<file path="config.mk">
export PLATFORM = ihp-sg13g2
export DESIGN_NAME = acc_cpu_controller
export DESIGN_NICKNAME = d
export VERILOG_FILES = /design/src/rtl/cpu_pkg.sv /design/src/rtl/acc_cpu_controller.sv
export SDC_FILE = /design/constraint.sdc
export NUM_CORES = 1
export LEC_CHECK = 0
export BUFFER_PORTS_ARGS = -buffer_cell sg13g2_buf_4
export CORE_MARGIN = 24
export CORE_UTILIZATION = 59
export CTS_BUF_LIST = sg13g2_buf_2 sg13g2_buf_4 sg13g2_buf_8
export DETAILED_ROUTE_END_ITERATION = 7
export GPL_ROUTABILITY_DRIVEN = 1
export PLACE_DENSITY = 0.95
export SLEW_MARGIN = 10
export SYNTH_ARGS = -nofsm -noshare
export SYNTH_HDL_FRONTEND = slang
export SYNTH_SLANG_ARGS = --single-unit
export TNS_END_PERCENT = 1
</file>
<file path="constraint.sdc">
create_clock -name clk -period 2.1 [get_ports clk]
set_clock_uncertainty 0.15 [all_clocks]
set_input_delay 0.21 -clock clk [delete_from_list [all_inputs] [get_ports clk]]
set_output_delay 0.21 -clock clk [all_outputs]
set_load 0.01 [all_outputs]
</file>
<file path="src/rtl/cpu_pkg.sv">
// Shared encodings for the accumulator CPU control unit: opcodes, FSM states,
// ALU select values and skip-condition codes.
package cpu_pkg;

   typedef enum logic [3:0] {
      OP_NOP0   = 4'h0,
      OP_LOAD   = 4'h1,
      OP_STORE  = 4'h2,
      OP_CLEAR  = 4'h3,
      OP_SKIP   = 4'h4,
      OP_JUMP   = 4'h5,
      OP_HALT   = 4'h6,
      OP_ADD    = 4'h7,
      OP_SUB    = 4'h8,
      OP_AND    = 4'h9,
      OP_OR     = 4'hA,
      OP_NOT    = 4'hB,
      OP_LOADI  = 4'hC,
      OP_STOREI = 4'hD,
      OP_ADDI   = 4'hE,
      OP_NOPF   = 4'hF
   } opcode_t;

   typedef enum logic [2:0] {
      S_IDLE,
      S_FETCH,
      S_DECODE,
      S_PTRREAD,
      S_OPREAD,
      S_EXEC,
      S_WRITE,
      S_HALT
   } state_t;

   localparam logic [2:0] ALU_ADD = 3'b000;
   localparam logic [2:0] ALU_SUB = 3'b001;
   localparam logic [2:0] ALU_AND = 3'b010;
   localparam logic [2:0] ALU_OR  = 3'b011;
   localparam logic [2:0] ALU_NOT = 3'b100;

   localparam logic [1:0] SKIP_NEG   = 2'b00;
   localparam logic [1:0] SKIP_ZERO  = 2'b01;
   localparam logic [1:0] SKIP_POS   = 2'b10;
   localparam logic [1:0] SKIP_NEVER = 2'b11;

endpackage

</file>
<file path="src/rtl/acc_cpu_controller.sv">
// Moore-FSM control unit for the 16-bit accumulator CPU: owns PC/IR/MBR/AC/EA,
// sequences fetch/decode/execute over the shared memory port and drives the ALU.
module acc_cpu_controller
   import cpu_pkg::*;
#(
   parameter int unsigned           ADDR_WIDTH = 12,
   parameter int unsigned           DATA_WIDTH = 16,
   parameter logic [ADDR_WIDTH-1:0] PC_RESET   = 'h100
) (
   input  logic                  clk,
   input  logic                  rst,
   input  logic                  run,
   output logic [ADDR_WIDTH-1:0] mem_addr,
   output logic                  mem_cs,
   output logic                  mem_oe,
   output logic                  mem_we,
   output logic [DATA_WIDTH-1:0] mem_wdata,
   input  logic [DATA_WIDTH-1:0] mem_rdata,
   input  logic                  mem_ready,
   output logic [DATA_WIDTH-1:0] alu_a,
   output logic [DATA_WIDTH-1:0] alu_b,
   output logic [2:0]            alu_sel,
   input  logic [DATA_WIDTH-1:0] alu_out,
   output logic                  halted,
   output logic [ADDR_WIDTH-1:0] pc_o,
   output logic [DATA_WIDTH-1:0] ac_o
);

   localparam logic [ADDR_WIDTH-1:0] PC_STEP = ADDR_WIDTH'(2);

   state_t                  state, next_state;
   opcode_t                 op;
   logic [ADDR_WIDTH-1:0]   pc, ea;
   logic [DATA_WIDTH-1:0]   ir, mbr, ac;
   logic                    skip_taken;

   assign op = opcode_t'(ir[DATA_WIDTH-1 -: 4]);

   always_comb begin
      skip_taken = 1'b0;
      case (ir[1:0])
         SKIP_NEG:   skip_taken = ac[DATA_WIDTH-1];
         SKIP_ZERO:  skip_taken = (ac == '0);
         SKIP_POS:   skip_taken = !ac[DATA_WIDTH-1] && (ac != '0);
         SKIP_NEVER: skip_taken = 1'b0;
         default:    skip_taken = 1'b0;
      endcase
   end

   always_ff @(posedge clk) begin
      if (rst) state <= S_IDLE;
      else     state <= next_state;
   end

   always_comb begin
      next_state = state;
      case (state)
         S_IDLE:   if (run) next_state = S_FETCH;
         S_FETCH:  if (mem_ready) next_state = S_DECODE;
         S_DECODE: begin
            case (op)
               OP_LOAD, OP_ADD, OP_SUB, OP_AND, OP_OR: next_state = S_OPREAD;
               OP_STORE:                               next_state = S_WRITE;
               OP_LOADI, OP_STOREI, OP_ADDI:           next_state = S_PTRREAD;
               OP_HALT:                                next_state = S_HALT;
               OP_NOT:                                 next_state = S_EXEC;
               default:                                next_state = S_FETCH;
            endcase
         end
         S_PTRREAD: if (mem_ready) next_state = (op == OP_STOREI) ? S_WRITE : S_OPREAD;
         S_OPREAD:  if (mem_ready) next_state = S_EXEC;
         S_EXEC:    next_state = S_FETCH;
         S_WRITE:   if (mem_ready) next_state = S_FETCH;
         S_HALT:    next_state = S_HALT;
         default:   next_state = S_IDLE;
      endcase
   end

   always_comb begin
      mem_oe   = (state == S_FETCH) || (state == S_PTRREAD) || (state == S_OPREAD);
      mem_we   = (state == S_WRITE);
      mem_cs   = mem_oe || mem_we;
      mem_addr = (state == S_FETCH) ? pc : ea;
      halted   = (state == S_HALT);
      case (op)
         OP_SUB:  alu_sel = ALU_SUB;
         OP_AND:  alu_sel = ALU_AND;
         OP_OR:   alu_sel = ALU_OR;
         OP_NOT:  alu_sel = ALU_NOT;
         default: alu_sel = ALU_ADD;
      endcase
   end

   always_ff @(posedge clk) begin
      if (rst) begin
         pc  <= PC_RESET;
         ac  <= '0;
         ir  <= '0;
         mbr <= '0;
         ea  <= '0;
      end else begin
         case (state)
            S_FETCH: if (mem_ready) begin
               ir <= mem_rdata;
               pc <= pc + PC_STEP;
               ea <= mem_rdata[ADDR_WIDTH-1:0];
            end
            S_DECODE: begin
               case (op)
                  OP_CLEAR: ac <= '0;
                  OP_SKIP:  if (skip_taken) pc <= pc + PC_STEP;
                  OP_JUMP:  pc <= ir[ADDR_WIDTH-1:0];
                  default:  ;
               endcase
            end
            S_PTRREAD: if (mem_ready) ea <= mem_rdata[ADDR_WIDTH-1:0];
            S_OPREAD:  if (mem_ready) mbr <= mem_rdata;
            S_EXEC:    ac <= (op == OP_LOAD || op == OP_LOADI) ? mbr : alu_out;
            default:   ;
         endcase
      end
   end

   assign mem_wdata = ac;
   assign alu_a     = ac;
   assign alu_b     = (op == OP_NOT) ? '0 : mbr;
   assign pc_o      = pc;
   assign ac_o      = ac;

endmodule

</file>
Word-level counts from Yosys, hierarchy flattened --
Memory sizes are Yosys's and may differ from the RTL's. A register that Yosys moved wholly into a read port is not among the register bits. Cells that the tools add are included.
Storage, ports and cells: bits in registers 75, ROM bits 48, bits of input ports 36, output and inout bits 95, logic and storage cells 75, memories kept 1
Cells by class: add/sub/neg operators 1, equality and inequality tests 28, multiplexer cells 20, reductions and logical operators 19
Memory list:
- (no name shown) | depth 16, bits a word 3, rd ports 1, clocked after Yosys merged registers in 1, wr ports 0, line acc_cpu_controller.sv:61 | case (op)
Operators by type and width (number):
- 2-to-1 mux 16 bit | 3
- one-hot mux 12 bit (2 select lines) | 2
- 2-to-1 mux 12 bit | 3
- one-hot mux 16 bit (2 select lines) | 1
- equality test 4 bit (second input constant) | 6
- one-hot mux 3 bit (8 select lines) | 1
- zero test 16 bit | 1
- nonzero test 16 bit | 1
- 2-to-1 mux 3 bit | 5
- adder 12 x 2 -> 12 bit (second input constant) | 1
- equality test 3 bit (second input constant) | 4
- one-hot mux 3 bit (4 select lines) | 1
- equality test 4 x 3 -> 1 bit (second input constant) | 2
- 2-to-1 mux 4 bit | 2
- != test 2 bit (second input constant) | 4
- AND reduction 2 bit | 4
- equality test 3 x 2 -> 1 bit (second input constant) | 2
- AND reduction 5 bit | 1
- equality test 2 bit (second input constant) | 2
- equality test 4 x 1 -> 1 bit (second input constant) | 1
- equality test 4 x 2 -> 1 bit (second input constant) | 1
- logical OR 1 bit | 4
- != test 2 x 1 -> 1 bit (second input constant) | 2
- one-hot mux 1 bit (4 select lines) | 1
- other kinds (12) | 13

Longest topological paths before layout --
depth in word-level cells 6, gate-level depth with buffers 9, mapped depth without buffers 7

Least setup slack after synthesis --
OpenSTA, ideal clock, no wires.
path type register to register, start point register state[0], end point register (tool-made name), setup time 0.127 ns, arrival time 1.079 ns, required time 1.823 ns, slack 0.744 ns, stages on the path, launching flop included 10, buffers on the path 3, clock period less this slack 1.356 ns, cell sequence dfrbpq_1 -> buf_16 -> nand2b_1 -> nor3_2 -> buf_8 -> mux2_1 -> and2_1 -> buf_2 -> mux2_1 -> o21ai_1
RTL lines:
- start: declaration | line acc_cpu_controller.sv:31 | state_t state, next_state;
- start signal: assignment | line acc_cpu_controller.sv:52 | else state <= next_state;

Worst setup path in the final report --
start point register state[0], end point register pc[11] (netlist: pc_o[11])
Between the ends: word-level cells in the longest chain between the ends 3, elaborated cells between the ends (all ways) 8, those cells by class eq/ne: 5; mux: 1; reduce/logical: 2
Ends and longest elaborated chain:
- equality test 3 x 2 -> 1 bit / equality test 3 x 1 -> 1 bit (equally long branches) | line acc_cpu_controller.sv:102 | case (state)
- != test 3 x 2 -> 1 bit (no line), or another cell as far along
- AND reduction 4 bit (no line)
- end signal: assignment | line acc_cpu_controller.sv:105 | pc <= pc + PC_STEP;
- end signal: assignment | line acc_cpu_controller.sv:111 | OP_SKIP: if (skip_taken) pc <= pc + PC_STEP;
- end signal: assignment | line acc_cpu_controller.sv:112 | OP_JUMP: pc <= ir[ADDR_WIDTH-1:0];
- end: declaration | line acc_cpu_controller.sv:33 | logic [ADDR_WIDTH-1:0] pc, ea;
Parallel ways exist; a longest one is shown, timed or not. A chain may end at the register's enable or synchronous reset.

==> impl_metrics.env <==
export IMPL_antenna_found_initial=0
export IMPL_ir_drop_uv=4710
export IMPL_grt_pass1_vias=4447
export IMPL_final_common_cell="buf_4"
export IMPL_status="finished with violations"
export IMPL_routed_wl_um=23500
export IMPL_hold_depth=3
export IMPL_fmax_ghz=0.548
export IMPL_synthCells=516
export IMPL_drv_fanout=1
export IMPL_io_buffers=130
export IMPL_cts_root_buf="buf_4"
export IMPL_grt_pass1_wl_um=35100
export IMPL_clockBufferDepth=2
export IMPL_ant_nets=0
export IMPL_ff_latch_area_sq_mm=0.00382
export IMPL_numCtsBuffers=17
export IMPL_r2r_start="state[0]$_SDFFE_PP0P_"
export IMPL_setup_viol=0
export IMPL_slew_viol_final=0
export IMPL_hold_path_class="in -> reg"
export IMPL_cts_sinks=78
export IMPL_leakage_nw=248
export IMPL_clk_pin_slew_ns=0.04
export IMPL_tightest_slew_ns=0.340
export IMPL_cts_tree="done"
export IMPL_avgSynthCellArea_sq_um=15.5
export IMPL_hold_viol=0
export IMPL_pwr_density_cell_mw_per_mm2=305
export IMPL_synth_cell_type_count=36
export IMPL_grt_max_degree=17
export IMPL_num_vias=4671
export IMPL_multi_input_comb_area_sq_mm=0.00349
export IMPL_hpwl_um=16800
export IMPL_n_antenna_cell=0
export IMPL_gp_congestion=0.497
export IMPL_core_sq_mm=0.0132
export IMPL_die_width_um=164
export IMPL_ys_ff_latch=78
export IMPL_min_delay_start="mem_ready"
export IMPL_die_h_um=164
export IMPL_io_pins=131
export IMPL_slew_headroom_pct=86.4
export IMPL_die_area_sq_mm=0.0270
export IMPL_layout_min_cycle_time_ns=1.83
export IMPL_r2r_cells=8
export IMPL_cts_setup_buffers=0
export IMPL_wire_per_inst_um=32.1
export IMPL_critPathRequiredTime_ns=2.15
export IMPL_violations="max-fanout violations"
export IMPL_viasPerCell=6.39
export IMPL_mappedNetlistArea_sq_mm=0.00799
export IMPL_gr_usage_all_layers_pct=12.0
export IMPL_endpoint_kind="flop"
export IMPL_drive_gt1_share_pct=22.0
export IMPL_finalSetupTns_ns=0
export IMPL_drc=0
export IMPL_yosys_warnings=1
export IMPL_drt_iter0_drc=547
export IMPL_final_period_utilization_pct=87.0
export IMPL_clock_latency_ns=0.34
export IMPL_syn_to_final_growth_pct=35.1
export IMPL_final_cell_mix="buf_4, nand2_1, dfrbpq_1, tiehi, a21oi_1"
export IMPL_holdWs_ns=0.0153
export IMPL_num_fill_cells=458
export IMPL_ff2ff_setup_slack_ns=0.27
export IMPL_synth_seq_area_share_pct=47.8
export IMPL_htreeDepth=4
export IMPL_p_total_mw=3.30
export IMPL_tap_cells=0
export IMPL_critPathLaunchType="flop"
export IMPL_crit_fanout=8
export IMPL_detail_route_first_pass_iterations=5
export IMPL_cap_violations=0
export IMPL_nets=767
export IMPL_rows=30
export IMPL_grt_setup_unrepaired="no"
export IMPL_post_route_util_pct=82.0
export IMPL_min_to="state[1]$_SDFFE_PP0P_"
export IMPL_yosys_most_used_dff="dfrbpq_1"
export IMPL_globalRouteOverflowTotal=0
export IMPL_start_util_pct=60.7
export IMPL_crit_type="reg -> reg"
export IMPL_r2r_end="pc_o[11]$_SDFFE_PP0P_"
export IMPL_cp_arrival_ns=1.88
## how the worst max path moves through the flow
stage	startpoint	end	slack, ns
2_1_floorplan	state[0]$_SDFFE_PP0P_	flop	0.74
3_3_place_gp	ac_o[0]$_SDFFE_PP0P_	pc_o[9]$_SDFFE_PP0P_	0.45
3_5_place_dp	state[0]$_SDFFE_PP0P_	pc_o[6]$_SDFFE_PP0P_	0.35
4_1_cts	state[2]$_SDFFE_PP0P_	mem_addr[5]	0.06
5_1_grt	ir[12]$_SDFFE_PP0P_	alu_b[13]	0.14
6_report	state[0]$_SDFFE_PP0P_	pc_o[11]$_SDFFE_PP0P_	0.27
## what timing repair did
item / CTS / global route
hold buffers: 16 / 0
endpoints found under the hold margin: 40 / 0
setup endpoints to repair: 0 / 8
gates resized for setup: 0 / 1
## cells by family after synthesis
group           synth area share, %
compound gates                 13.3
xor+xnor                      0.908
mux                            8.17
other cells                  0.0908
simple gates                   21.3
buf+inv                        8.45
flops                          47.8
## Yosys cell counts, types with 2 or more instances
library cell   n  area share, %
nand2_1       92            8.4
dfrbpq_1      78             48
a21oi_1       59            6.7
buf_1         49            4.4
nor2_1        42            3.8
mux2_1        36            8.2
nor2b_1       26            3.0
a22oi_1       24            3.3
o21ai_1       20            2.3
nand2b_1      14            1.6
buf_2         13            1.5
inv_1         13           0.89
nor3_1         6           0.68
nor4_1         5           0.68
nand3_1        4           0.45
a21oi_2        3           0.54
buf_8          3           0.89
nand4_1        3           0.41
xnor2_1        3           0.54
a221oi_1       2           0.36
and2_1         2           0.23
nand2_2        2           0.27
nor2_2         2           0.27
or2_1          2           0.23
xor2_1         2           0.36
## routing by layer
metal   global-route usage, %  wire [um]  vias up
Metal1                      -          -     2122
Metal2                   34.6      12700     2152
Metal3                   14.4       8090      388
Metal4                   1.57       2660        9
Metal5                      0         34        -
## flip-flops by register name, indices dropped and copies added (netlist names), named ones only
register and cells:
ac_o 16, ea 12, ir 16, mbr 16, pc_o 12, state 3
## metrics by stage
stage	cell area [sq um]	worst slack (ns)	instances
finish	10800	0.274	731
global route	10800	0.137	731
CTS	10800	0.0612	731
detailed placement	10100	0.351	696
global placement	10100	0.447	696
floorplan	8550	0.744	593
## power breakdown
part           internal, mW  total (mW)  switching, mW
sequential             2.04        2.06         0.0172
combinational         0.123       0.255          0.132
clock                 0.577       0.983          0.406
## layout make-up
type,count,share of cell area (%)
timing repair buffer,186,22.6
clock buffer,17,3.63
inverter,13,0.655
multi-input combinational,357,32.3
sequential,78,35.4
clock inverter,2,0.101
tie,78,5.24
## worst max-delay path: stages (launching register included)
cell,delay [ns]
dfrbpq_1,0.18
buf_1,0.14
nand2b_2,0.18
nor4_2,0.25
nor2b_2,0.21
a21o_2,0.15
buf_1,0.20
o21ai_1,0.12
a21oi_1,0.11
(Power assumes the default switching activity.)
